Note: the PDK is modified. The flow below ran on ASAP7 with modified .lib files, in which the cells' delays, pin capacitances and power were randomly rescaled. The results are therefore not those of the original ASAP7. The other PDK files (.lef, .gds, wire RC) are unchanged.

<file path="config.mk">
export PLATFORM = asap7
export DESIGN_NAME = spdif_subframe_unpack
export DESIGN_NICKNAME = d
export VERILOG_FILES = /design/src/rtl/spdif_pkg.sv /design/src/rtl/spdif_chstat_capture.sv /design/src/rtl/spdif_subframe_unpack.sv
export SDC_FILE = /design/constraint.sdc
export NUM_CORES = 1
export LEC_CHECK = 0
export BC_NLDM_LIB_FILES = /design/modified/asap7sc7p5t_AO_RVT_FF_nldm_211120.lib /design/modified/asap7sc7p5t_INVBUF_RVT_FF_nldm_220122.lib /design/modified/asap7sc7p5t_OA_RVT_FF_nldm_211120.lib /design/modified/asap7sc7p5t_SIMPLE_RVT_FF_nldm_211120.lib /design/modified/asap7sc7p5t_SEQ_RVT_FF_nldm_220123.lib
export BUFFER_PORTS_ARGS = -buffer_cell BUFx3_ASAP7_75t_R
export CORE_MARGIN = 1
export CORE_UTILIZATION = 25
export CORNER = BC
export CTS_BUF_LIST = BUFx2_ASAP7_75t_R
export DETAILED_ROUTE_END_ITERATION = 6
export PLACE_DENSITY = 0.6
export SLEW_MARGIN = 10
export SYNTH_ARGS = -nofsm -noshare
export SYNTH_HDL_FRONTEND = slang
export SYNTH_SLANG_ARGS = --single-unit
</file>
<file path="constraint.sdc">
# times in ps, capacitances in fF
create_clock -name clk -period 700 [get_ports clk]
set_input_delay 140 -clock clk [delete_from_list [all_inputs] [get_ports clk]]
set_output_delay 140 -clock clk [all_outputs]
set_load 1 [all_outputs]
</file>
<file path="src/rtl/spdif_pkg.sv">
// spdif_pkg: shared types and constants for the S/PDIF subframe unpacker.
//   pre_t         : preamble code delivered with sof (B, M, W, invalid)
//   slot constants: bit positions inside the 28-bit subframe, bit 0 = first bit received
//   state_t       : unpacker FSM states
package spdif_pkg;

  typedef enum logic [1:0] {
    PRE_B = 2'd0,
    PRE_M = 2'd1,
    PRE_W = 2'd2,
    PRE_X = 2'd3
  } pre_t;

  localparam int AUX_LSB       = 0;
  localparam int AUD_LSB       = 4;
  localparam int V_BIT         = 24;
  localparam int U_BIT         = 25;
  localparam int C_BIT         = 26;
  localparam int P_BIT         = 27;
  localparam int SUBFRAME_BITS = 28;
  localparam int BIT_CNT_W     = 5;

  typedef enum logic [1:0] {
    ST_IDLE  = 2'd0,
    ST_SHIFT = 2'd1,
    ST_CHECK = 2'd2
  } state_t;

  // Even parity over the whole subframe (P included) gives zero.
  function automatic logic subframe_parity_ok(input logic [SUBFRAME_BITS-1:0] w);
    return ~(^w);
  endfunction

endpackage

</file>
<file path="src/rtl/spdif_chstat_capture.sv">
// spdif_chstat_capture: assembles the channel-status block from the C bits of
// channel-0 subframes.
//   clk, rst_n  : clock, synchronous active-low reset
//   wr_i        : one-cycle strobe, a good-parity channel-0 subframe is in CHECK
//   bstart_i    : that subframe carried a B preamble (block start)
//   cbit_i      : its C bit
//   cs_data_o   : last complete block, bit 0 = first frame of the block
//   cs_valid_o  : one-cycle pulse when cs_data_o is refreshed
module spdif_chstat_capture
  import spdif_pkg::*;
#(
  parameter int CS_BITS = 192,
  parameter int CNT_W   = (CS_BITS > 1) ? $clog2(CS_BITS) : 1
) (
  input  logic               clk,
  input  logic               rst_n,
  input  logic               wr_i,
  input  logic               bstart_i,
  input  logic               cbit_i,
  output logic [CS_BITS-1:0] cs_data_o,
  output logic               cs_valid_o
);

  logic [CS_BITS-1:0] shadow_q;
  logic [CS_BITS-1:0] shadow_d;
  logic [CS_BITS-1:0] cs_data_q;
  logic               cs_valid_q;
  logic [CNT_W-1:0]   cs_cnt_q;
  logic [CNT_W-1:0]   idx_d;
  logic               last_d;

  // A B preamble restarts the block at slot 0; any partial block is simply
  // overwritten, so stale shadow bits never reach cs_data.
  always_comb begin
    idx_d           = bstart_i ? '0 : cs_cnt_q;
    shadow_d        = shadow_q;
    shadow_d[idx_d] = cbit_i;
    last_d          = (idx_d == CNT_W'(CS_BITS - 1));
  end

  always_ff @(posedge clk) begin
    if (!rst_n) begin
      shadow_q   <= '0;
      cs_data_q  <= '0;
      cs_valid_q <= 1'b0;
      cs_cnt_q   <= '0;
    end else begin
      cs_valid_q <= 1'b0;
      if (wr_i) begin
        shadow_q <= shadow_d;
        if (last_d) begin
          cs_data_q  <= shadow_d;
          cs_valid_q <= 1'b1;
          cs_cnt_q   <= '0;
        end else begin
          cs_cnt_q <= idx_d + 1'b1;
        end
      end
    end
  end

  assign cs_data_o  = cs_data_q;
  assign cs_valid_o = cs_valid_q;

endmodule

</file>
<file path="src/rtl/spdif_subframe_unpack.sv">
// spdif_subframe_unpack: turns the decoded S/PDIF bit stream into samples.
//   clk, rst_n         : clock, synchronous active-low reset
//   sof, pre           : start-of-subframe strobe and preamble code (pre_t)
//   vin, din           : bit qualifier and subframe bit, first bit = slot 0 of the map
//   out_data/out_ch    : sample (SAMPLE_W) and channel index (CH_W)
//   out_vflag/out_ublk : V and U bits, out_bstart = subframe began with B
//   out_valid/out_ready: one-deep output register handshake
//   cs_data/cs_valid   : channel-status block capture
//   parity_err/ovf_err/frame_err : sticky flags, cleared by err_clr (a set wins)
// Optional feature macro: CHSTAT_CAPTURE_EN enables channel-status capture;
// without it cs_data and cs_valid are tied to 0.
module spdif_subframe_unpack
  import spdif_pkg::*;
#(
  parameter int SAMPLE_W = 24,
  parameter int NUM_CH   = 2,
  parameter int CS_BITS  = 192,
  parameter int CH_W     = (NUM_CH > 1) ? $clog2(NUM_CH) : 1
) (
  input  logic                clk,
  input  logic                rst_n,
  input  logic                sof,
  input  logic [1:0]          pre,
  input  logic                vin,
  input  logic                din,
  output logic [SAMPLE_W-1:0] out_data,
  output logic [CH_W-1:0]     out_ch,
  output logic                out_vflag,
  output logic                out_ublk,
  output logic                out_bstart,
  output logic                out_valid,
  input  logic                out_ready,
  output logic [CS_BITS-1:0]  cs_data,
  output logic                cs_valid,
  output logic                parity_err,
  output logic                ovf_err,
  output logic                frame_err,
  input  logic                err_clr
);

  state_t                   state_q;
  pre_t                     pre_q;
  logic [SUBFRAME_BITS-1:0] sr_q;
  logic [BIT_CNT_W-1:0]     bit_cnt_q;
  logic [CH_W-1:0]          ch_idx_q;

  logic [SAMPLE_W-1:0]      out_data_q;
  logic [CH_W-1:0]          out_ch_q;
  logic                     out_vflag_q;
  logic                     out_ublk_q;
  logic                     out_bstart_q;
  logic                     out_valid_q;
  logic                     parity_err_q;
  logic                     ovf_err_q;
  logic                     frame_err_q;

  logic                     in_check_d;
  logic                     parity_ok_d;
  logic [CH_W-1:0]          ch_next_d;
  logic                     load_d;
  logic                     par_set_d;
  logic                     ovf_set_d;
  logic                     frm_set_d;
  logic [SAMPLE_W-1:0]      sample_d;

  // Sample is MSB-aligned on the audio field: 20 bits = audio only,
  // 24 bits = audio followed by aux. Wider samples are zero padded below.
  if (SAMPLE_W <= 24) begin : g_sample_narrow
    assign sample_d = sr_q[AUD_LSB+19 -: SAMPLE_W];
  end else begin : g_sample_wide
    assign sample_d = {sr_q[AUD_LSB+19:AUX_LSB], {(SAMPLE_W-24){1'b0}}};
  end

  always_comb begin
    in_check_d  = (state_q == ST_CHECK);
    parity_ok_d = subframe_parity_ok(sr_q);
    ch_next_d   = '0;
    if (pre_q == PRE_W) begin
      ch_next_d = (ch_idx_q == CH_W'(NUM_CH - 1)) ? '0 : ch_idx_q + 1'b1;
    end
    load_d    = in_check_d & parity_ok_d & (~out_valid_q | out_ready);
    ovf_set_d = in_check_d & parity_ok_d & out_valid_q & ~out_ready;
    par_set_d = in_check_d & ~parity_ok_d;
    // Any sof while shifting aborts the subframe; in IDLE only an invalid
    // preamble is an error. A sof during CHECK is outside the timing envelope
    // and is ignored.
    frm_set_d = sof & (((state_q == ST_IDLE) & (pre == PRE_X)) | (state_q == ST_SHIFT));
  end

  always_ff @(posedge clk) begin
    if (!rst_n) begin
      state_q      <= ST_IDLE;
      pre_q        <= PRE_B;
      sr_q         <= '0;
      bit_cnt_q    <= '0;
      ch_idx_q     <= '0;
      out_data_q   <= '0;
      out_ch_q     <= '0;
      out_vflag_q  <= 1'b0;
      out_ublk_q   <= 1'b0;
      out_bstart_q <= 1'b0;
      out_valid_q  <= 1'b0;
      parity_err_q <= 1'b0;
      ovf_err_q    <= 1'b0;
      frame_err_q  <= 1'b0;
    end else begin
      parity_err_q <= par_set_d | (parity_err_q & ~err_clr);
      ovf_err_q    <= ovf_set_d | (ovf_err_q & ~err_clr);
      frame_err_q  <= frm_set_d | (frame_err_q & ~err_clr);

      case (state_q)
        ST_IDLE, ST_SHIFT: begin
          if (sof) begin
            bit_cnt_q <= '0;
            if (pre != PRE_X) begin
              state_q <= ST_SHIFT;
              pre_q   <= pre_t'(pre);
            end else begin
              state_q <= ST_IDLE;
            end
          end else if ((state_q == ST_SHIFT) && vin) begin
            // First bit ends up in sr_q[0] after 28 shifts.
            sr_q      <= {din, sr_q[SUBFRAME_BITS-1:1]};
            bit_cnt_q <= bit_cnt_q + 1'b1;
            if (bit_cnt_q == BIT_CNT_W'(SUBFRAME_BITS - 1)) begin
              state_q <= ST_CHECK;
            end
          end
        end
        ST_CHECK: begin
          // Channel advances even when the sample is dropped.
          ch_idx_q  <= ch_next_d;
          bit_cnt_q <= '0;
          state_q   <= ST_IDLE;
        end
        default: state_q <= ST_IDLE;
      endcase

      if (load_d) begin
        out_data_q   <= sample_d;
        out_ch_q     <= ch_next_d;
        out_vflag_q  <= sr_q[V_BIT];
        out_ublk_q   <= sr_q[U_BIT];
        out_bstart_q <= (pre_q == PRE_B);
        out_valid_q  <= 1'b1;
      end else if (out_ready) begin
        out_valid_q <= 1'b0;
      end
    end
  end

  assign out_data   = out_data_q;
  assign out_ch     = out_ch_q;
  assign out_vflag  = out_vflag_q;
  assign out_ublk   = out_ublk_q;
  assign out_bstart = out_bstart_q;
  assign out_valid  = out_valid_q;
  assign parity_err = parity_err_q;
  assign ovf_err    = ovf_err_q;
  assign frame_err  = frame_err_q;

`ifdef CHSTAT_CAPTURE_EN
  logic cs_wr_d;
  assign cs_wr_d = in_check_d & parity_ok_d & (ch_next_d == '0);

  spdif_chstat_capture #(
    .CS_BITS (CS_BITS)
  ) u_chstat (
    .clk        (clk),
    .rst_n      (rst_n),
    .wr_i       (cs_wr_d),
    .bstart_i   (pre_q == PRE_B),
    .cbit_i     (sr_q[C_BIT]),
    .cs_data_o  (cs_data),
    .cs_valid_o (cs_valid)
  );
`else
  assign cs_data  = '0;
  assign cs_valid = 1'b0;
`endif

endmodule
</file>
<file path="asap7_excerpts/config.mk">
# Some lines of asap7/config.mk
# The design's config.mk overrides what is set with ?=.
export DONT_USE_CELLS          = *x1p*_ASAP7* *xp*_ASAP7*
export DONT_USE_CELLS          += SDF* ICG*
export PLACE_DENSITY ?= 0.60
export MIN_ROUTING_LAYER       ?= M2
export MIN_CLK_ROUTING_LAYER   ?= M4
export MAX_ROUTING_LAYER       ?= M7
</file>
<file path="asap7_excerpts/tech.lef">
# Some lines of asap7/lef/asap7_tech_1x_201209.lef
LAYER M1
  TYPE ROUTING ;
  DIRECTION VERTICAL ;
  PITCH 0.036 ;
  WIDTH 0.018 ;
END M1
LAYER M2
  TYPE ROUTING ;
  DIRECTION HORIZONTAL ;
  WIDTH 0.018 ;
  PITCH 0.045 0.036 ;
END M2
LAYER M3
  TYPE ROUTING ;
  DIRECTION VERTICAL ;
  PITCH 0.036 ;
  WIDTH 0.018 ;
END M3
LAYER M4
  TYPE ROUTING ;
  DIRECTION HORIZONTAL ;
  PITCH 0.048 ;
  WIDTH 0.024 ;
END M4
LAYER M5
  TYPE ROUTING ;
  DIRECTION VERTICAL ;
  PITCH 0.048 ;
  WIDTH 0.024 ;
END M5
LAYER M6
  TYPE ROUTING ;
  DIRECTION HORIZONTAL ;
  PITCH 0.064 ;
  WIDTH 0.032 ;
END M6
LAYER M7
  TYPE ROUTING ;
  DIRECTION VERTICAL ;
  PITCH 0.064 ;
  WIDTH 0.032 ;
  TYPE ROUTING ;
  DIRECTION VERTICAL ;
END M7
# Some lines of asap7/lef/asap7sc7p5t_28_R_1x_220121a.lef
SITE asap7sc7p5t
  CLASS CORE ;
  SIZE 0.054 BY 0.270 ;
END asap7sc7p5t
</file>
<file path="asap7_excerpts/setRC.tcl">
# Some lines of asap7/setRC.tcl
# Resistance in kohm and capacitance in fF, per um of wire. Final timing uses extracted values instead.
set_layer_rc -layer M2 -resistance 4.62311E-02 -capacitance 1.84542E-01
set_layer_rc -layer M3 -resistance 3.63251E-02 -capacitance 1.53955E-01
set_layer_rc -layer M4 -resistance 2.03083E-02 -capacitance 1.89434E-01
set_layer_rc -layer M5 -resistance 1.93005E-02 -capacitance 1.71593E-01
set_layer_rc -layer M6 -resistance 1.18619E-02 -capacitance 1.76146E-01
set_layer_rc -layer M7 -resistance 1.25311E-02 -capacitance 1.47030E-01
set_wire_rc -signal -resistance 3.23151E-02 -capacitance 1.73323E-01
set_wire_rc -clock -resistance 5.13971E-02 -capacitance 1.44549E-01
</file>
<file path="asap7_excerpts/modified/cells.lib">
/* modified .lib (not the original values) */
/* Excerpt of the modified library that the flow read. It holds, for a selection of cell families,
   the type with the most total area after synthesis. It also covers part of the worst setup path
   after synthesis. Some of that path's arcs have their delay table, with only the index points near
   the path's slews and loads. Where several tables fit an arc's edges, the slowest sets its delay;
   tables that set no delay on this path are left out. The other tables are samples, cut to their
   first index points. All files have the units and conditions of the first. Everything else is left
   out. */
/* /design/modified/asap7sc7p5t_AO_RVT_FF_nldm_211120.lib (modified) */
library (asap7sc7p5t_AO_RVT_FF_nldm_211120) {
  delay_model : table_lookup;
  capacitive_load_unit (1,ff);
  leakage_power_unit : "1pW";
  time_unit : "1ps";
  voltage_unit : "1V";
  nom_voltage : 0.77;
  lu_table_template (delay_template_7x7_x1) {
    variable_1 : input_net_transition;
    variable_2 : total_output_net_capacitance;
  }
  cell (AO21x2_ASAP7_75t_R) {
    area : 0.10206;
    leakage_power () {
      value : 83.726;
    }
    pin (Y) {
      direction : output;
      function : "(A1 * A2) + (B)";
      timing () {
        related_pin : "A1";
        timing_sense : positive_unate;
        timing_type : combinational;
        cell_rise (delay_template_7x7_x1) {
          index_1 ("5, 10, 20");
          index_2 ("1.44, 2.88, 5.76");
          values ( \
            "17.3777, 20.3138, 25.3723", \
            "18.4525, 21.388, 26.4399", \
            "20.4757, 23.4056, 28.4592" \
          );
        }
      }
    }
    pin (A1) {
      direction : input;
      capacitance : 0.607242;
      rise_capacitance : 0.607242;
      fall_capacitance : 0.600649;
    }
    pin (A2) {
      direction : input;
      capacitance : 0.622847;
      rise_capacitance : 0.622772;
      fall_capacitance : 0.622847;
    }
    pin (B) {
      direction : input;
      capacitance : 0.623095;
      rise_capacitance : 0.616044;
      fall_capacitance : 0.623095;
    }
  }
}
/* /design/modified/asap7sc7p5t_INVBUF_RVT_FF_nldm_220122.lib (modified) */
library (asap7sc7p5t_INVBUF_RVT_FF_nldm_211120) {
  lu_table_template (delay_template_7x7_x1) {
    variable_1 : input_net_transition;
    variable_2 : total_output_net_capacitance;
  }
  power_lut_template (power_template_7x7_x1) {
    variable_1 : input_transition_time;
    variable_2 : total_output_net_capacitance;
  }
  cell (BUFx2_ASAP7_75t_R) {
    area : 0.0729;
    leakage_power () {
      value : 96.5462;
    }
    pin (Y) {
      direction : output;
      function : "A";
      internal_power () {
        related_pin : "A";
        rise_power (power_template_7x7_x1) {
          index_1 ("5, 10, 20");
          index_2 ("1.44, 2.88, 5.76");
          values ( \
            "0.250091, 0.261504, 0.273617", \
            "0.242605, 0.252543, 0.264075", \
            "0.236249, 0.243192, 0.249369" \
          );
        }
      }
    }
    pin (A) {
      direction : input;
      capacitance : 0.484715;
      rise_capacitance : 0.484715;
      fall_capacitance : 0.484433;
    }
  }
  cell (BUFx3_ASAP7_75t_R) {
    area : 0.08748;
    pin (Y) {
      direction : output;
      function : "A";
      timing () {
        related_pin : "A";
        timing_sense : positive_unate;
        timing_type : combinational;
        cell_rise (delay_template_7x7_x1) {
          index_1 ("20, 40");
          index_2 ("5.76, 11.52");
          values ( \
            "18.355, 23.0926", \
            "21.6545, 26.4752" \
          );
        }
      }
    }
    pin (A) {
      direction : input;
      capacitance : 0.582551;
      rise_capacitance : 0.582427;
      fall_capacitance : 0.582551;
    }
  }
  cell (INVx1_ASAP7_75t_R) {
    area : 0.04374;
    leakage_power () {
      value : 39.1394;
    }
    pin (Y) {
      direction : output;
      function : "!A";
      timing () {
        related_pin : "A";
        timing_sense : negative_unate;
        timing_type : combinational;
        cell_rise (delay_template_7x7_x1) {
          index_1 ("5, 10");
          index_2 ("0.72, 1.44");
          values ( \
            "6.22915, 8.5977", \
            "8.00181, 10.6146" \
          );
        }
      }
    }
    pin (A) {
      direction : input;
      capacitance : 0.581159;
      rise_capacitance : 0.581126;
      fall_capacitance : 0.581159;
    }
  }
}
/* /design/modified/asap7sc7p5t_OA_RVT_FF_nldm_211120.lib (modified) */
library (asap7sc7p5t_OA_RVT_FF_nldm_211120) {
  lu_table_template (delay_template_7x7_x1) {
    variable_1 : input_net_transition;
    variable_2 : total_output_net_capacitance;
  }
  power_lut_template (power_template_7x7_x1) {
    variable_1 : input_transition_time;
    variable_2 : total_output_net_capacitance;
  }
  cell (OA211x2_ASAP7_75t_R) {
    area : 0.11664;
    leakage_power () {
      value : 102.179;
    }
    pin (Y) {
      direction : output;
      function : "(A1 * B * C) + (A2 * B * C)";
      timing () {
        related_pin : "A1";
        timing_sense : positive_unate;
        timing_type : combinational;
        cell_rise (delay_template_7x7_x1) {
          index_1 ("5, 10, 20");
          index_2 ("1.44, 2.88, 5.76");
          values ( \
            "26.909, 30.9185, 37.5406", \
            "28.8824, 32.7588, 39.4128", \
            "32.6818, 36.6524, 43.2813" \
          );
        }
      }
      internal_power () {
        related_pin : "C";
        when : "(!A1 * A2 * B)";
        rise_power (power_template_7x7_x1) {
          index_1 ("5, 10");
          index_2 ("1.44, 2.88, 5.76");
          values ( \
            "0.20559, 0.210965, 0.219237", \
            "0.203684, 0.208876, 0.21722" \
          );
        }
      }
    }
    pin (A1) {
      direction : input;
      capacitance : 0.573636;
      rise_capacitance : 0.568837;
      fall_capacitance : 0.573636;
    }
    pin (A2) {
      direction : input;
      capacitance : 0.604644;
      rise_capacitance : 0.604271;
      fall_capacitance : 0.604644;
    }
    pin (B) {
      direction : input;
      capacitance : 0.463238;
      rise_capacitance : 0.463238;
      fall_capacitance : 0.456108;
    }
    pin (C) {
      direction : input;
      capacitance : 0.474097;
      rise_capacitance : 0.474097;
      fall_capacitance : 0.465491;
    }
  }
}
/* /design/modified/asap7sc7p5t_SIMPLE_RVT_FF_nldm_211120.lib (modified) */
library (asap7sc7p5t_SIMPLE_RVT_FF_nldm_250407) {
  lu_table_template (delay_template_7x7) {
    variable_1 : input_net_transition;
    variable_2 : total_output_net_capacitance;
  }
  cell (AND4x1_ASAP7_75t_R) {
    area : 0.10206;
    cell_leakage_power : 55.9811;
    leakage_power () {
      value : 55.9811;
    }
    pin (Y) {
      direction : output;
      function : "(A * B * C * D)";
      timing () {
        related_pin : "A";
        timing_sense : positive_unate;
        timing_type : combinational;
        cell_rise (delay_template_7x7) {
          index_1 ("5, 10");
          index_2 ("0.72, 1.44");
          values ( \
            "27.219, 31.345", \
            "28.8744, 32.9985" \
          );
        }
      }
    }
    pin (A) {
      direction : input;
      capacitance : 0.716773;
      rise_capacitance : 0.715463;
      fall_capacitance : 0.716773;
    }
    pin (B) {
      direction : input;
      capacitance : 0.669106;
      rise_capacitance : 0.669106;
      fall_capacitance : 0.657614;
    }
    pin (C) {
      direction : input;
      capacitance : 0.667201;
      rise_capacitance : 0.667201;
      fall_capacitance : 0.654689;
    }
    pin (D) {
      direction : input;
      capacitance : 0.686761;
      rise_capacitance : 0.686761;
      fall_capacitance : 0.673454;
    }
  }
  cell (NAND2x1_ASAP7_75t_R) {
    area : 0.08748;
    cell_leakage_power : 59.1485;
    leakage_power () {
      value : 59.1485;
    }
    pin (Y) {
      direction : output;
      function : "(!A) + (!B)";
    }
    pin (A) {
      direction : input;
      capacitance : 0.906343;
      rise_capacitance : 0.906343;
      fall_capacitance : 0.87806;
    }
    pin (B) {
      direction : input;
      capacitance : 0.907662;
      rise_capacitance : 0.90631;
      fall_capacitance : 0.907662;
    }
  }
  cell (NAND2x2_ASAP7_75t_R) {
    area : 0.1458;
    pin (Y) {
      direction : output;
      function : "(!A) + (!B)";
      timing () {
        related_pin : "A";
        timing_sense : negative_unate;
        timing_type : combinational;
        cell_rise (delay_template_7x7) {
          index_1 ("10, 20, 40, 80");
          index_2 ("5.76, 11.52, 23.04");
          values ( \
            "20.6819, 31.1091, 51.7767", \
            "25.3353, 35.7953, 56.5028", \
            "33.5668, 45.248, 65.988", \
            "45.3584, 60.6639, 84.9265" \
          );
        }
      }
    }
    pin (A) {
      direction : input;
      capacitance : 1.76324;
      rise_capacitance : 1.76324;
      fall_capacitance : 1.7104;
    }
    pin (B) {
      direction : input;
      capacitance : 1.86628;
      rise_capacitance : 1.86308;
      fall_capacitance : 1.86628;
    }
  }
  cell (NOR2x1_ASAP7_75t_R) {
    area : 0.08748;
    cell_leakage_power : 44.4967;
    leakage_power () {
      value : 44.4967;
    }
    pin (Y) {
      direction : output;
      function : "(!A * !B)";
      timing () {
        related_pin : "A";
        timing_sense : negative_unate;
        timing_type : combinational;
        cell_rise (delay_template_7x7) {
          index_1 ("5, 10");
          index_2 ("0.72, 1.44, 2.88");
          values ( \
            "8.44325, 10.794, 15.3917", \
            "9.95984, 12.3856, 17.0063" \
          );
        }
      }
    }
    pin (A) {
      direction : input;
      capacitance : 1.26375;
      rise_capacitance : 1.22119;
      fall_capacitance : 1.26375;
    }
    pin (B) {
      direction : input;
      capacitance : 1.28086;
      rise_capacitance : 1.28086;
      fall_capacitance : 1.27859;
    }
  }
  cell (OR3x1_ASAP7_75t_R) {
    area : 0.08748;
    cell_leakage_power : 48.0524;
    leakage_power () {
      value : 48.0524;
    }
    pin (Y) {
      direction : output;
      function : "(A) + (B) + (C)";
      timing () {
        related_pin : "A";
        timing_sense : positive_unate;
        timing_type : combinational;
        cell_rise (delay_template_7x7) {
          index_1 ("5, 10, 20");
          index_2 ("0.72, 1.44, 2.88");
          values ( \
            "12.1823, 14.7206, 19.4783", \
            "13.8985, 16.44, 21.2068", \
            "16.2426, 18.8207, 23.6527" \
          );
        }
      }
    }
    pin (A) {
      direction : input;
      capacitance : 0.568715;
      rise_capacitance : 0.568715;
      fall_capacitance : 0.567646;
    }
    pin (B) {
      direction : input;
      capacitance : 0.533473;
      rise_capacitance : 0.52327;
      fall_capacitance : 0.533473;
    }
    pin (C) {
      direction : input;
      capacitance : 0.562253;
      rise_capacitance : 0.550852;
      fall_capacitance : 0.562253;
    }
  }
  cell (TIELOx1_ASAP7_75t_R) {
    area : 0.04374;
    cell_leakage_power : 1.55515;
    leakage_power () {
      value : 1.55515;
    }
    pin (L) {
      direction : output;
      function : "0";
    }
  }
  cell (XNOR2x1_ASAP7_75t_R) {
    area : 0.17496;
    cell_leakage_power : 140.093;
    leakage_power () {
      value : 140.093;
    }
    pin (Y) {
      direction : output;
      function : "(A * B) + (!A * !B)";
      timing () {
        related_pin : "A";
        timing_sense : positive_unate;
        timing_type : combinational;
        when : "B";
        cell_fall (delay_template_7x7) {
          index_1 ("10, 20");
          index_2 ("2.88, 5.76");
          values ( \
            "26.4752, 34.3608", \
            "30.2325, 38.2246" \
          );
        }
      }
    }
    pin (A) {
      direction : input;
      capacitance : 1.66441;
      rise_capacitance : 1.62021;
      fall_capacitance : 1.66441;
    }
    pin (B) {
      direction : input;
      capacitance : 1.68225;
      rise_capacitance : 1.6681;
      fall_capacitance : 1.68225;
    }
  }
  cell (XNOR2x2_ASAP7_75t_R) {
    area : 0.16038;
    pin (Y) {
      direction : output;
      function : "(A * B) + (!A * !B)";
      timing () {
        related_pin : "A";
        timing_sense : negative_unate;
        timing_type : combinational;
        when : "!B";
        cell_fall (delay_template_7x7) {
          index_1 ("10, 20, 40");
          index_2 ("1.44, 2.88, 5.76");
          values ( \
            "35.6668, 39.2226, 45.0827", \
            "38.9621, 42.5023, 48.3631", \
            "43.4349, 46.9758, 52.8256" \
          );
        }
      }
    }
    pin (A) {
      direction : input;
      capacitance : 1.07142;
      rise_capacitance : 1.06507;
      fall_capacitance : 1.07142;
    }
    pin (B) {
      direction : input;
      capacitance : 1.0042;
      rise_capacitance : 1.0042;
      fall_capacitance : 0.909035;
    }
  }
}
/* /design/modified/asap7sc7p5t_SEQ_RVT_FF_nldm_220123.lib (modified) */
library (asap7sc7p5t_SEQ_RVT_FF_nldm_220123) {
  lu_table_template (delay_template_7x7) {
    variable_1 : input_net_transition;
    variable_2 : total_output_net_capacitance;
  }
  power_lut_template (passive_power_template_7x1) {
    variable_1 : input_transition_time;
  }
  cell (DFFHQNx1_ASAP7_75t_R) {
    area : 0.2916;
    leakage_power () {
      value : 88.9118;
    }
    pin (QN) {
      direction : output;
      function : "IQN";
      timing () {
        related_pin : "CLK";
        timing_sense : non_unate;
        timing_type : rising_edge;
        cell_rise (delay_template_7x7) {
          index_1 ("5, 10, 20");
          index_2 ("1.44, 2.88, 5.76");
          values ( \
            "39.3114, 45.0849, 54.7485", \
            "40.9365, 46.7165, 56.4019", \
            "43.6985, 49.4709, 59.1361" \
          );
        }
      }
    }
    pin (CLK) {
      direction : input;
      capacitance : 0.54289;
      rise_capacitance : 0.538147;
      fall_capacitance : 0.54289;
      internal_power () {
        when : "(!D * !QN)";
        fall_power (passive_power_template_7x1) {
          index_1 ("5, 10, 20");
          values ( \
            "0.861327, 0.854374, 0.848186" \
          );
        }
      }
    }
    pin (D) {
      direction : input;
      capacitance : 0.646204;
      rise_capacitance : 0.646204;
      fall_capacitance : 0.644026;
    }
    ff (IQN,IQNN) {
      clocked_on : "CLK";
      next_state : "!D";
    }
  }
}
</file>
(results with the modified .lib)
# Cells and area after synthesis, for the excerpt's cell types
[synth_cells_by_type] cell="DFFHQNx1" n=70 total_area_um2=20.412
[synth_cells_by_type] cell="BUFx2" n=216 total_area_um2=15.746
[synth_cells_by_type] cell="OA211x2" n=30 total_area_um2=3.499
[synth_cells_by_type] cell="XNOR2x1" n=18 total_area_um2=3.149
[synth_cells_by_type] cell="AND4x1" n=30 total_area_um2=3.062
[synth_cells_by_type] cell="INVx1" n=68 total_area_um2=2.974
[synth_cells_by_type] cell="NAND2x1" n=32 total_area_um2=2.799
[synth_cells_by_type] cell="AO21x2" n=27 total_area_um2=2.756
[synth_cells_by_type] cell="XNOR2x2" n=8 total_area_um2=1.283
[synth_cells_by_type] cell="NOR2x1" n=7 total_area_um2=0.612
[synth_cells_by_type] cell="BUFx3" n=5 total_area_um2=0.437
[synth_cells_by_type] cell="OR3x1" n=3 total_area_um2=0.262
[synth_cells_by_type] cell="NAND2x2" n=1 total_area_um2=0.146
[synth_cells_by_type] cell="TIELOx1" n=1 total_area_um2=0.044
[synth_cells_by_type] cell="other types (12)" n=62 total_area_um2=6.036
[synth_cells_by_type] cell="total" n=578 total_area_um2=63.219

# Slew, load and delay along the worst setup path after synthesis
# No wires, ideal clock.
[synth_path_start] kind="flip-flop to flip-flop" launch_clk_at_ps=0.0
[synth_path_arcs] cell="DFFHQNx1" arc="CLK->QN" edge_in_out="rise->rise" in_slew_ps=0.0 fanout=3 output_load_fF=3.11 arc_delay_ps=44.2 out_arrival_ps=44.2
[synth_path_arcs] cell="XNOR2x1" arc="A->Y" edge_in_out="rise->rise" in_slew_ps=28.8 fanout=1 output_load_fF=1.62 arc_delay_ps=29.9 out_arrival_ps=74.2
[synth_path_arcs] cell="XNOR2x1" arc="A->Y" edge_in_out="rise->rise" in_slew_ps=27.8 fanout=1 output_load_fF=1.62 arc_delay_ps=29.7 out_arrival_ps=103.8
[synth_path_arcs] cell="XNOR2x1" arc="A->Y" edge_in_out="rise->rise" in_slew_ps=27.5 fanout=1 output_load_fF=1.07 arc_delay_ps=28.1 out_arrival_ps=132.0
[synth_path_arcs] cell="XNOR2x2" arc="A->Y" edge_in_out="rise->fall" in_slew_ps=23.4 fanout=1 output_load_fF=1.66 arc_delay_ps=40.3 out_arrival_ps=172.3
[synth_path_arcs] cell="XNOR2x1" arc="A->Y" edge_in_out="fall->fall" in_slew_ps=12.8 fanout=5 output_load_fF=4.01 arc_delay_ps=30.6 out_arrival_ps=202.9
[synth_path_arcs] cell="NAND2x2" arc="A->Y" edge_in_out="fall->rise" in_slew_ps=34.3 fanout=10 output_load_fF=6.02 arc_delay_ps=31.8 out_arrival_ps=234.7
[synth_path_arcs] cell="BUFx3" arc="A->Y" edge_in_out="rise->rise" in_slew_ps=38.4 fanout=10 output_load_fF=6.78 arc_delay_ps=22.2 out_arrival_ps=256.9
[synth_path_arcs] cell="AO21x2" arc="A1->Y" edge_in_out="rise->rise" in_slew_ps=15.6 fanout=1 output_load_fF=0.65 arc_delay_ps=18.0 out_arrival_ps=274.9
[synth_capture] arrival_ps=274.9 required_time_ps=684.0 slack_ps=409.1

(results with the modified .lib)
==> flow_summary.yaml <==
grt:
  track_usage: 0.0385
  grt_pass1_vias: 3760
  grt_start_max_net_pins: 99
  grt_pass1_wl_mm: 1.63
  overflow: 0
hold_path:
  hold_class: "flop to flop"
timing:
  setup_viol: 0
  timing.final.crit_share: 0.627
  relSlewSlack: 0.245
  final.min_clock_period_ps: 439
  hold_viol: 0
  finalMaxSlewViolations: 0
  whs_ps: 58.9
  skew_ps: 4.38
  fmax_ghz: 2.28
  max_slew.worst_pin.slew_ps: 242
  final.setup.tns_ps: 0
  grt_setup_unrepaired: "false"
place:
  dp.cells: 705
  dp_hpwl_um: 804
  routabilityCongestion: 0.509
  port_buffers: 40
worst_setup_path:
  path_common_cell: "XNOR2x1"
  critPathKind: "flop to flop"
  arrival_ps: 472
  critPathLaunchType: "flop"
  max_stage_delay_ps: 118
  worstPathRequired_ps: 733
  critPathMaxFanout: 32
  cpMaxStageDelayCell: "NAND2x2"
  path_cells: "XNOR2x1 -> XNOR2x1 -> XNOR2x1 -> XNOR2x2 -> XNOR2x1 -> NAND2x2 -> AO21x2"
  crit_path_end_kind: "flop"
  cp_top_family: "XOR/XNOR gates"
  critical_path_buf_inv_count: 0
floorplan:
  die_y_um: 17.9
  io_pins: 234
  core_um2: 249
  dieArea_um2: 320
  die_x_um: 17.9
  start_util: 0.254
  rows: 58
drt:
  drc: 0
  first_pass_iters: 3
  drt_iter0_drc: 124
  wire_per_inst_um: 1.48
  vias_per_cell: 5.11
  ant_nets: 0
  routed_wl_mm: 1.07
  vias: 3685
clock_network:
  clock_path_buffers: 2
  cts_buffers: 9
  ctsHoldBuffers: 0
  post-cts-setup-buffers: 0
  htree_levels: 3
  insertion_delay_ps: 42
  clkSinkCount: 70
  cts-root-buf: "BUFx2"
  cts.repair.resized: 0
  path_clk_slew_ps: 25
  cts_tree: "done"
synth:
  syn_area_um2: 63.2
  yosysSeqAreaShare: 0.323
  syn_inst: 578
  yosys-top-cells-area: "DFFHQNx1, BUFx2, OA211x2"
  ys_types: 26
  yosysTopAreaCell: "DFFHQNx1"
  ys_warn_count: 1
  synth_top_area_frac: 0.323
  synth-seq-cells: 70
  syn_avg_cell_area_um2: 0.109
power:
  p_leak_nw: 30.2
  power.density_mw_per_mm2: 5180
  power_uw: 329
  ir_drop_uv: 1850
finish:
  post-route-util: 0.256
  area_growth_pct: 0.553
  layout-drive-gt1-share: 0.263
  nNetsFinal: 609
  final_common_cell: "TIELOx1"
  final_cell_mix: "TIELOx1, DFFHQNx1, INVx1"
  diodes: 0
  layoutNonFillerInstCount: 721
run:
  cap_viol_max_count: 0
run_status:
  status: "complete, no violations"
## logic make-up after synthesis
kind of cell    share of synthesized area
compound gates                      0.131
xor+xnor                           0.0756
buf+inv                             0.303
flops                               0.323
other cells                      0.000692
simple gates                        0.167
## cells in the mapped netlist, drive strengths merged
cell type	n
OR4	2
AO32	1
XNOR2	26
OA21	2
AND2	34
DFFHQN	70
AND3	2
INV	68
OR2	1
NAND2	33
OA211	30
AOI21	2
OAI22	1
TIELO	1
OR3	3
XOR2	2
NOR2	7
BUF	221
AO21	34
AND4	30
OAI21	6
AND5	2
## metrics by stage
| stage | area (um^2) | setup slack, ps |
|---|---|---|
| 3_3_place_gp | 62.3 | 261 |
| 4_1_cts | 63.6 | 258 |
| 5_1_grt | 63.6 | 241 |
| 2_1_floorplan | 71.6 | 409 |
| 3_5_place_dp | 62.3 | 258 |
| 6_report | 63.6 | 261 |
## routing by layer
| metal | wire [um] | track usage | up-vias | share of wire |
|---|---|---|---|---|
| M1 | - | - | 1451 | - |
| M4 | 141 | 0.0299 | 142 | 0.13 |
| M5 | 93 | 0.0198 | 0 | 0.087 |
| M6 | 0 | 0 | 0 | 0 |
| M2 | 368 | 0.0723 | 1803 | 0.34 |
| M7 | 0 | 0 | - | 0 |
| M3 | 465 | 0.0695 | 289 | 0.44 |
## path summary, 6_finish.rpt
| path | slack [ps] | startpoint | depth (start not counted) | endpoint |
|---|---|---|---|---|
| setup / recovery | 261 | sr_q[23] | 7 | out_data[17] |
| hold / removal | 59 | bit_cnt_q[4] | 2 | state_q[1] |
| setup reg to reg | 261 | sr_q[23] | 7 | out_data[17] |
| hold reg to reg | 59 | bit_cnt_q[4] | 2 | state_q[1] |
## final cells by class
type | instances | area, um^2
Fill cell | 1188 | 185
Timing Repair Buffer | 40 | 3.50
Multi-Input combinational cell | 218 | 23.6
Clock inverter | 7 | 0.583
Tie cell | 193 | 8.44
Inverter | 68 | 2.97
Tap cell | 116 | 3.38
Sequential cell | 70 | 20.4
Clock buffer | 9 | 0.656
## worst register-to-register path, stage delays in order (launching register included)
cell	delay [ps]
DFFHQNx1	52
XNOR2x1	31
XNOR2x1	30
XNOR2x1	28
XNOR2x2	40
XNOR2x1	94
NAND2x2	121
AO21x2	34
## state kept, by name, indices dropped and copies added (netlist names)
| signal | count |
|---|---|
| sr_q | 28 |
| out_data | 24 |
| bit_cnt_q | 5 |
| pre_q | 2 |
| state_q | 2 |
| ch_idx_q | 1 |
| frame_err | 1 |
| out_bstart | 1 |
| out_ch | 1 |
| out_ublk | 1 |
| out_valid | 1 |
| out_vflag | 1 |
| ovf_err | 1 |
| parity_err | 1 |
## where the power goes
part | switching (mW) | leakage (nW) | internal, mW
clock | 0.0592 | 0.943 | 0.0251
combinational | 0.0465 | 22.4 | 0.0140
sequential | 0.00326 | 6.80 | 0.181
No activity file was read; power rests on OpenSTA's default activity.
